File: src/rtl/sv32_ptw_pkg.sv
// Shared types and constants for the Sv32 page-table walker and its PTE checker.
package sv32_ptw_pkg;

  localparam int unsigned PA_WD       = 34;
  localparam int unsigned PTE_WD      = 32;
  localparam int unsigned PAGE_OFFSET = 12;

  typedef struct packed {
    logic [11:0] ppn1;
    logic [9:0]  ppn0;
    logic [1:0]  rsw;
    logic        d;
    logic        a;
    logic        g;
    logic        u;
    logic        x;
    logic        w;
    logic        r;
    logic        v;
  } sv32_pte_t;

  typedef enum logic [2:0] {
    IDLE,
    L1_REQ,
    L1_WAIT,
    L0_REQ,
    L0_WAIT,
    RESP
  } ptw_state_e;

  typedef struct packed {
    sv32_pte_t pte;
    logic      level;
    logic      page_fault;
    logic      access_err;
  } ptw_rsp_t;

endpackage

File: src/rtl/sv32_ptw_pte_check.sv
// Structural PTE decode shared by both walk levels: leaf detection, malformed /
// misaligned / dangling-pointer faults, and bus-error reporting.
module sv32_pte_check
  import sv32_ptw_pkg::*;
(
  input  sv32_pte_t pte,
  input  logic      level,
  input  logic      err,
  output logic      is_leaf,
  output logic      page_fault,
  output logic      access_err
);

  // Permission and A/D bits are the TLB's business, not the walker's.
  logic unused_fields;
  assign unused_fields = ^{pte.ppn1, pte.rsw, pte.d, pte.a, pte.g, pte.u};

  // Priority: bus error, invalid/reserved encoding, misaligned superpage, pointer at level 0.
  always_comb begin
    is_leaf    = pte.r | pte.x;
    page_fault = 1'b0;
    access_err = 1'b0;
    if (err) begin
      access_err = 1'b1;
    end else if (!pte.v || (!pte.r && pte.w)) begin
      page_fault = 1'b1;
    end else if (is_leaf) begin
      page_fault = level && (pte.ppn0 != '0);
    end else begin
      page_fault = !level;
    end
  end

endmodule

File: src/rtl/sv32_ptw.sv
// Sv32 hardware page-table walker: two-level walk with a single outstanding
// PTE read, returning the leaf PTE, its level, or a structural/bus fault.
module sv32_ptw
  import sv32_ptw_pkg::*;
#(
  parameter int unsigned PA_WD       = sv32_ptw_pkg::PA_WD,
  parameter int unsigned PTE_WD      = sv32_ptw_pkg::PTE_WD,
  parameter int unsigned PAGE_OFFSET = sv32_ptw_pkg::PAGE_OFFSET
) (
  input  logic              clk,
  input  logic              rst_n,
  input  logic              req_valid_i,
  output logic              req_ready_o,
  input  logic [19:0]       req_vpn_i,
  input  logic [21:0]       satp_ppn_i,
  output logic              mem_req_valid_o,
  input  logic              mem_req_ready_i,
  output logic [PA_WD-1:0]  mem_req_addr_o,
  input  logic              mem_rsp_valid_i,
  input  logic [PTE_WD-1:0] mem_rsp_data_i,
  input  logic              mem_rsp_err_i,
  output logic              rsp_valid_o,
  input  logic              rsp_ready_i,
  output logic [PTE_WD-1:0] rsp_pte_o,
  output logic              rsp_level_o,
  output logic              rsp_page_fault_o,
  output logic              rsp_access_err_o
);

  // PTEs are 4 bytes, so the table index sits above the low byte-offset bits.
  localparam int unsigned IDX_LSB = PAGE_OFFSET - 10;

  ptw_state_e state, state_nxt;
  logic [PA_WD-1:0] addr_q;
  logic [9:0]       vpn0_q;
  ptw_rsp_t         rsp_q;
  sv32_pte_t        pte_in;
  logic             in_l1;
  logic             chk_leaf, chk_pf, chk_ae;

  assign pte_in = sv32_pte_t'(mem_rsp_data_i);
  assign in_l1  = (state == L1_WAIT);

  sv32_pte_check u_pte_check (
    .pte        (pte_in),
    .level      (in_l1),
    .err        (mem_rsp_err_i),
    .is_leaf    (chk_leaf),
    .page_fault (chk_pf),
    .access_err (chk_ae)
  );

  // State register.
  always_ff @(posedge clk or negedge rst_n) begin
    if (!rst_n) state <= IDLE;
    else        state <= state_nxt;
  end

  // Next-state and handshake decode.
  always_comb begin
    state_nxt       = state;
    req_ready_o     = 1'b0;
    mem_req_valid_o = 1'b0;
    rsp_valid_o     = 1'b0;
    unique case (state)
      IDLE: begin
        req_ready_o = 1'b1;
        if (req_valid_i) state_nxt = L1_REQ;
      end
      L1_REQ: begin
        mem_req_valid_o = 1'b1;
        if (mem_req_ready_i) state_nxt = L1_WAIT;
      end
      L1_WAIT: begin
        if (mem_rsp_valid_i) state_nxt = (chk_leaf || chk_pf || chk_ae) ? RESP : L0_REQ;
      end
      L0_REQ: begin
        mem_req_valid_o = 1'b1;
        if (mem_req_ready_i) state_nxt = L0_WAIT;
      end
      L0_WAIT: begin
        if (mem_rsp_valid_i) state_nxt = RESP;
      end
      RESP: begin
        rsp_valid_o = 1'b1;
        if (rsp_ready_i) state_nxt = IDLE;
      end
      default: state_nxt = IDLE;
    endcase
  end

  // Request latching, PTE address formation and result capture.
  // The address register is loaded one state early so it is already stable
  // when the REQ state raises mem_req_valid_o.
  always_ff @(posedge clk or negedge rst_n) begin
    if (!rst_n) begin
      addr_q <= '0;
      vpn0_q <= '0;
      rsp_q  <= '0;
    end else begin
      case (state)
        IDLE: begin
          if (req_valid_i) begin
            addr_q <= {satp_ppn_i, req_vpn_i[19:10], {IDX_LSB{1'b0}}};
            vpn0_q <= req_vpn_i[9:0];
          end
        end
        L1_WAIT, L0_WAIT: begin
          if (mem_rsp_valid_i) begin
            rsp_q.pte        <= pte_in;
            rsp_q.level      <= in_l1;
            rsp_q.page_fault <= chk_pf;
            rsp_q.access_err <= chk_ae;
            if (in_l1) addr_q <= {pte_in.ppn1, pte_in.ppn0, vpn0_q, {IDX_LSB{1'b0}}};
          end
        end
        default: ;
      endcase
    end
  end

  assign mem_req_addr_o   = addr_q;
  assign rsp_pte_o        = rsp_q.pte;
  assign rsp_level_o      = rsp_q.level;
  assign rsp_page_fault_o = rsp_q.page_fault;
  assign rsp_access_err_o = rsp_q.access_err;

endmodule

File: config.mk
export PLATFORM = ihp-sg13g2
export DESIGN_NAME = sv32_ptw
export DESIGN_NICKNAME = d
export VERILOG_FILES = /design/src/rtl/sv32_ptw_pkg.sv /design/src/rtl/sv32_ptw_pte_check.sv /design/src/rtl/sv32_ptw.sv
export SDC_FILE = /design/constraint.sdc
export NUM_CORES = 1
export LEC_CHECK = 0
export BUFFER_PORTS_ARGS = -buffer_cell sg13g2_buf_2
export CAP_MARGIN = 20
export CORE_AREA = 24 24 142 145
export DETAILED_ROUTE_END_ITERATION = 6
export DIE_AREA = 0 0 166 169
export PLACE_DENSITY = 0.8
export SKIP_CTS_REPAIR_TIMING = 1
export SYNTH_ARGS = -nofsm -noshare
export SYNTH_HDL_FRONTEND = slang
export SYNTH_SLANG_ARGS = --single-unit
export TNS_END_PERCENT = 100
File: constraint.sdc
create_clock -name clk -period 2.8 [get_ports clk]
set_clock_uncertainty 0.2 [all_clocks]
set_input_delay 0.42 -clock clk [delete_from_list [all_inputs] [get_ports clk]]
set_output_delay 0.42 -clock clk [all_outputs]
set_load 0.05 [all_outputs]
==> impl_results.md, run 1 <==
- Worst EP required: 2.81 ns
- Fin. max-slew vios: 0
- Post-DP HPWL: 12.5 mm
- Power Density: 638 nW/um^2
- Final total negative setup slack: 0 ns
- Family with the most delay on the worst path: buffers and inverters
- Highest metal used: Metal4
- First-pass GRT wire length: 21.8 mm
- Area occupied by multi-input gates: 2450 sq um
- Minimum clock period: about 1.9 ns
- Die ar.: 28100 sq um
- CP cell instances: buf_1 > nor2b_2 > o21ai_1 > buf_1 > buf_1 > mux2_1
- ANT cells: 0
- Row cnt: 31
- Leakage: between 0.4 and 0.5 uW
- Area growth syn-to-layout: 23.4%
- Max-fanout violation count: 1
- Residual DRC: 0
- Mean Syn Cell Area: between 20 and 30 sq um
- Worst Hold Class: in2async
- Post-synthesis cell count: 257
- Worst r2r path cells: 6
- Register area: 3920 sq um
- Clock slew at reported path FFs: 0.03 ns
- WP buf/inv: 3
- Flop-to-flop setup slack: 0.93 ns
- Nets: around 520
- Cell Area, Synth: just under 7000 sq um
- Starting Density: 49.3%
- Placer congestion estimate: approximately 0.57
- Register area share after synthesis: 57.6%
- Top cell type's share of synthesized area: between 50% and 60%
- Detailed Routing Iterations Pass 1: 4
- Cell Count Post-Placement: 424
- Routed wl Metal3: 6.68 mm
- Largest net degree at the start of global routing: 17
- Crit path DAT: 1.88 ns
- Synth area leader: dfrbpq_1
- Ys Warns: 1
- Fmax: 0.534 GHz
- Maximum vdd drop: between 4 and 5 mV
- Total gr overflow: 0
- CTS tree: done
- Clock buffer depth: 2
- Total power: 5360 uW
- Crit Reg-Reg Endpoint: rsp_pte_o[0]
- Later-pin clock latency in the skew report: 0.33 ns
- Final setup violation count: 0
- Vias in the first global route: 2821
- Cell repeated most along the worst path: buf_1
- Status: finished with violations
- Initial DRC count: 111
- Via count: 2561
- Port buffer count: 150
- Post-Route Utilization: roughly three fifths
- Prevailing post-synth register cell: dfrbpq_1
- Num CTS Buffers: 17
- Final worst-path cycle share: between 60% and 70%
- Die W: 166 um
- Worst path max stage delay: about 0.4 ns
- Filler instances: 673
- Cell Count, Final, Fillers Out: between 400 and 500
- Routed Metal2 length: 8.21 mm
- Unique masters post-synth: 28
- Normalized max-slew margin: 81.2%
- Failing checks: fanout limit
- IO Pins: 153
- RSZ-0062 raised after global routing: no
- WL/cell: 34.1 um
- Final instance area: 8390 sq um
- Global Route Usage Sum: 7.15%
- DR WL Metal4: 126 um
- Yosys reg bits: 80
- Crit. End Element: register
- Final ANT Viol Nets: 0
- CTS Sinks: 80
- CP max stage cell: o21ai_1
- DR vias/cell: between 5 and 6
- Setup CP Type: reg2reg
- Core ar.: 13800 sq um
- Hold Vio Cnt, Final: 0
- Max-cap violations: 0
- Placed cell area: 8000 sq um
- Fraction of layout cells with a size suffix above 1: 40.1%
- Die Y: 169 um
- Critical Path Start Type: register
- Worst-Margin Slew: 0.472 ns
- R2r startpoint: state[1]
- Total Wirelength: 15.0 mm
- Tap Cells: 0
- Antenna violations before repair: 0
- Ranking of synthesized cells by area: dfrbpq_1, mux2_1, buf_8, buf_16, a21oi_1
- Root buf cell: buf_4
- Crit Path Max Fanout: 8
- H-Tree Depth: 4
-- how the worst max path moves through the flow --
| stage | endpoint | cells after the start | slack, ns | start |
|---|---|---|---|---|
| 2_1_floorplan | mem_req_valid_o | 2 | 1.40 | state[0] |
| 3_3_place_gp | mem_req_addr_o[9] | 7 | 1.0 | state[1] |
| 4_1_cts | rsp_pte_o[0] | 6 | 0.91 | state[1] |
| 6_report | rsp_pte_o[0] | 6 | 0.93 | state[1] |
| 3_5_place_dp | rsp_pte_o[0] | 6 | 0.91 | state[1] |
| 5_1_grt | rsp_access_err_o | 6 | 0.79 | state[1] |
-- cells in the final DEF, fill, tap and decap left out, types with 3 or more instances in the layout --
cell,n
buf_8,16
nor4_1,4
nand2_1,5
o21ai_1,5
a21oi_1,8
inv_1,4
buf_1,32
mux2_1,108
nor2b_2,3
dfrbpq_1,80
nor2_1,4
buf_2,150
-- metrics by stage --
stage	hold slack (ns)	setup slack (ns)
6_report	0.0757	0.928
5_1_grt	0.0441	0.789
4_1_cts	0.0599	0.913
3_5_place_dp	0.0750	0.914
3_3_place_gp	0.0745	0.998
2_1_floorplan	0.0992	1.40
-- area by class of cell --
class | instances | area share (%)
Multi-Input combinational cell | 156 | 29.2
Clock buffer | 17 | 4.67
Inverter | 4 | 0.259
Sequential cell | 80 | 46.7
Timing Repair Buffer | 182 | 19.0
Tie cell | 2 | 0.173
-- power breakdown --
part	internal (uW)	switching (uW)
logic	828	1290
registers	2330	199
clock network	430	284
-- flip-flops by register name, summed over array words and instances, names as in the netlist --
register / flops
mem_req_addr_o: 32
rsp_pte_o: 32
vpn0_q: 10
state: 3
rsp_access_err_o: 1
rsp_level_o: 1
rsp_page_fault_o: 1
-- cell families (layout without fill, tap and decap cells) --
family	after synthesis	in the layout	share of synthesized area [%]
AO/OA/AOI/OAI	16	16	2.35
buffers and inverters	20	203	6.22
other	1	2	0.107
XOR/XNOR	1	1	0.213
flip-flops	80	80	57.6
multiplexers	108	108	28.8
AND/OR/NAND/NOR	31	31	4.67
-- routing by layer --
layer   GRT usage [%]  vias up
Metal3           11.4       37
Metal2           18.0     1178
Metal1              -     1346
Metal4              0        0
Metal5              0        -
-- Yosys cell counts (2+ instances only) --
library cell / n
mux2_1: 108
dfrbpq_1: 80
a21oi_1: 8
buf_8: 8
nand2_1: 5
o21ai_1: 5
buf_16: 4
inv_1: 4
nor2_1: 4
nor4_1: 4
buf_1: 3
nor2b_2: 3
a21oi_2: 2
nand2b_2: 2
nor2b_1: 2
nor3_1: 2
nor3_2: 2
Power figures use the tool's default switching activity.
==> run 2: changes to the inputs <==
--- a/config.mk
+++ b/config.mk
@@ -5,11 +5,12 @@
 export SDC_FILE = /design/constraint.sdc
 export NUM_CORES = 1
 export LEC_CHECK = 0
+export ABC_AREA = 1
 export BUFFER_PORTS_ARGS = -buffer_cell sg13g2_buf_2
 export CAP_MARGIN = 20
-export CORE_AREA = 24 24 142 145
+export CORE_AREA = 24 24 143 146
 export DETAILED_ROUTE_END_ITERATION = 6
-export DIE_AREA = 0 0 166 169
+export DIE_AREA = 0 0 167 170
 export PLACE_DENSITY = 0.8
 export SKIP_CTS_REPAIR_TIMING = 1
 export SYNTH_ARGS = -nofsm -noshare
==> constraint.sdc (replaced) <==
create_clock -name clk -period 1.8 [get_ports clk]
set_clock_uncertainty 0.2 [all_clocks]
set_input_delay 0.27 -clock clk [delete_from_list [all_inputs] [get_ports clk]]
set_output_delay 0.27 -clock clk [all_outputs]
set_load 0.05 [all_outputs]
==> run 2 against run 1 <==
The flow still finishes with violations (fanout limit). Fmax increased by 17%. Setup slack worse by 0.73 ns. First-iteration DRC count is 110% higher. Utilization is 8.0 points higher. Clock-buffer cell count unchanged. Clock power up 57%. Sequential share of layout area is 5.8 points lower. Cell count increased by 49%. Combinational power rose by 69%. Sequential cell count stayed put. Global-route usage rose by 0.89 points. Final area is 14% higher. Critical endpoint is now mem_req_addr_o[17].
==> impl_results.md, run 2 <==
- Status: finished with violations (unchanged)
- Failing checks: fanout limit (unchanged)
- Crit Path Max Fanout: 8 (unchanged)
- Placed cell area: 8400 sq um (was 8000 sq um)
- Root buf cell: buf_4 (unchanged)
- Later-pin clock latency in the skew report: 0.33 ns (about the same)
- Total gr overflow: 0 (unchanged)
- WL/cell: 27.8 um (was 34.1 um)
- Vias in the first global route: 3560 (was 2821)
- Port buffer count: 150 (unchanged)
- Final worst-path cycle share: 89.1% (was 66.9%)
- Total power: 8620 uW (was 5360 uW)
- Routed Metal2 length: 10.4 mm (was 8.21 mm)
- Fin. max-slew vios: 0 (unchanged)
- Clock slew at reported path FFs: 0.03 ns (about the same)
- Top cell type's share of synthesized area: 56.6% (was 57.6%)
- DR vias/cell: 5.48 (was 5.81)
- IO Pins: 153 (unchanged)
- Synth cell count leaders: nand2_1, dfrbpq_1, inv_1, o21ai_1, nand3_1 (was mux2_1, dfrbpq_1, a21oi_1, buf_8)
- Filler instances: 648 (was 673)
- Via count: 3599 (was 2561)
- Die Y: 170 um (was 169 um)
- Starting Density: 49.9% (was 49.3%)
- Maximum vdd drop: 19.0 mV (was 4.67 mV)
- Most frequent cells in the layout: buf_2, nand2_1, dfrbpq_1, dlygate4sd3_1, inv_1 (was buf_2, mux2_1, dfrbpq_1, buf_1, buf_8)
- Critical Path Start Type: register (unchanged)
- Sequential power share: 45.6% (was 47.2%)
- RSZ-0062 raised after global routing: no (unchanged)
- Minimum clock period: 1.60 ns (was 1.87 ns)
- Power Density: 900 nW/um^2 (was 638 nW/um^2)
- Leakage: 0.348 uW (was 0.403 uW)
- Int Pwr: 5470 uW (was 3590 uW)
- Prevailing post-synth register cell: dfrbpq_1 (unchanged)
- Detailed Routing Iterations Pass 1: 4 (unchanged)
- Post-synthesis cell count: 416 (was 257)
- Unique masters post-synth: 21 (was 28)
- Placer congestion estimate: 0.555 (was 0.567)
- Post-DP HPWL: 14.2 mm (was 12.5 mm)
- Worst EP required: 1.81 ns (was 2.81 ns)
- Routed wl Metal3: 7.12 mm (was 6.68 mm)
- Final instance area: 9570 sq um (was 8390 sq um)
- Global Route Usage Sum: 8.04% (was 7.15%)
- Max-cap violations: 0 (unchanged)
- Share of total power in the clock network: 12.9% (was 13.3%)
- Cell Area, Synth: 6930 sq um (was 6800 sq um)
- Worst-Margin Slew: 0.250 ns (was 0.472 ns)
- Die ar.: 28400 sq um (was 28100 sq um)
- Setup CP Type: reg2reg (unchanged)
- Hold path depth: 5
- Final total negative setup slack: 0 ns (unchanged)
- Final ANT Viol Nets: 0 (unchanged)
- Max-fanout violation count: 1 (unchanged)
- Nets: 740 (was 524)
- CTS Sinks: 80 (unchanged)
- Initial DRC count: 232 (was 111)
- Die W: 167 um (was 166 um)
- Area growth syn-to-layout: 38.2% (was 23.4%)
- First-pass GRT wire length: 25.1 mm (was 21.8 mm)
- Worst r2r path cells: 8 (was 6)
- Total Wirelength: 18.2 mm (was 15.0 mm)
- Yosys reg bits: 80 (unchanged)
- Normalized max-slew margin: 90.0% (was 81.2%)
- Antenna violations before repair: 0 (unchanged)
- Ranking of synthesized cells by area: dfrbpq_1, nand2_1, mux2_1, o21ai_1, nand3_1 (was dfrbpq_1, mux2_1, buf_8, buf_16, a21oi_1)
- Worst Hold Class: in2reg (was in2async)
- Switching Fraction: 36.5% (was 33.0%)
- Switching power: 3150 uW (was 1770 uW)
- Gate power share: 41.4% (was 39.4%)
- Fraction of layout cells with a size suffix above 1: 27.2% (was 40.1%)
- Register area share after synthesis: 56.6% (was 57.6%)
- ANT cells: 0 (unchanged)
- Count leader, synth: nand2_1 (was mux2_1)
- Clock buffer depth: 2 (unchanged)
- Row cnt: 31 (unchanged)
- Crit path DAT: 1.61 ns (was 1.88 ns)
- Crit. End Element: register (unchanged)
- Post-Route Utilization: 68.9% (was 60.9%)
- Most common cell after layout, fill and taps aside: buf_2 (unchanged)
- Hold Vio Cnt, Final: 0 (unchanged)
- Ys Warns: 1 (unchanged)
- DR WL Metal4: 670 um (was 126 um)
- Num CTS Buffers: 17 (unchanged)
- Fmax: 0.623 GHz (was 0.534 GHz)
- Residual DRC: 0 (unchanged)
- H-Tree Depth: 4 (unchanged)
- Tap Cells: 0 (unchanged)
- Core ar.: 13900 sq um (was 13800 sq um)
- Synth area leader: dfrbpq_1 (unchanged)
- Final setup violation count: 0 (unchanged)
- CTS tree: done (unchanged)
- Mean Syn Cell Area: 16.7 sq um (was 26.5 sq um)
- Largest net degree at the start of global routing: 17 (unchanged)
## run 2: power by group through the flow
| stage | Combinational, uW | Sequential (uW) | Clock (uW) |
|---|---|---|---|
| floorplan | 1370 | 5020 | 0 |
| global placement | 3420 | 3910 | 0 |
| detailed placement | 3490 | 3940 | 0 |
| CTS | 3500 | 3930 | 1130 |
| global route | 3840 | 4010 | 1200 |
| finish | 3570 | 3930 | 1120 |
## run 2: through the flow
step                cells  hold WS, ns  setup slack (ns)
floorplan             417       0.0993            0.0345
global placement      592       0.0750             0.370
detailed placement    592       0.0775             0.239
CTS                   609      -0.0829             0.202
global route          657     -0.00224            0.0738
finish                657       0.0104             0.196
## run 2: area by class of cell
| type | count | area [sq um] | share of cell area (%) |
|---|---|---|---|
| Sequential cell | 80 | 3920 | 40.9 |
| Timing Repair Buffer | 248 | 2520 | 26.3 |
| Multi-Input combinational cell | 263 | 2470 | 25.8 |
| Clock buffer | 17 | 392 | 4.09 |
| Inverter | 47 | 256 | 2.67 |
| Tie cell | 2 | 14.5 | 0.152 |
## run 2: path summary, 6_finish.rpt
check	to	startpoint	slack, ns
hold / removal	mem_req_addr_o[21]	satp_ppn_i[9]	0.01
setup / recovery	mem_req_addr_o[17]	state[1]	0.20
max in group asynchronous	vpn0_q[3]	rst_n	0.56
min in group asynchronous	rsp_pte_o[2]	rst_n	0.34
setup reg to reg	mem_req_addr_o[17]	state[1]	0.20
hold reg to reg	mem_req_addr_o[5]	mem_req_addr_o[5]	0.09
## run 2: critical path, stage by stage, from the launching register on
cell	delay [ns]
dfrbpq_1	0.24
nor3_1	0.23
nand2b_1	0.14
and2_1	0.14
nand2_2	0.10
buf_2	0.15
buf_1	0.16
nand2_1	0.09
nand2_1	0.04
## run 2: cell families (layout without fill, tap and decap cells)
family	count (synthesis)	after routing	share of synthesized area, %
multiplexers	34	34	8.90
AND/OR/NAND/NOR	183	183	20.8
buffers and inverters	72	312	7.65
flip-flops	80	80	56.6
other	1	2	0.105
AO/OA/AOI/OAI	46	46	6.02
## run 2: metal layers
metal | global-route usage [%] | part of all wire [%]
Metal5 | 0 | 0
Metal3 | 11.6 | 39
Metal4 | 0 | 3.7
Metal2 | 21.8 | 57
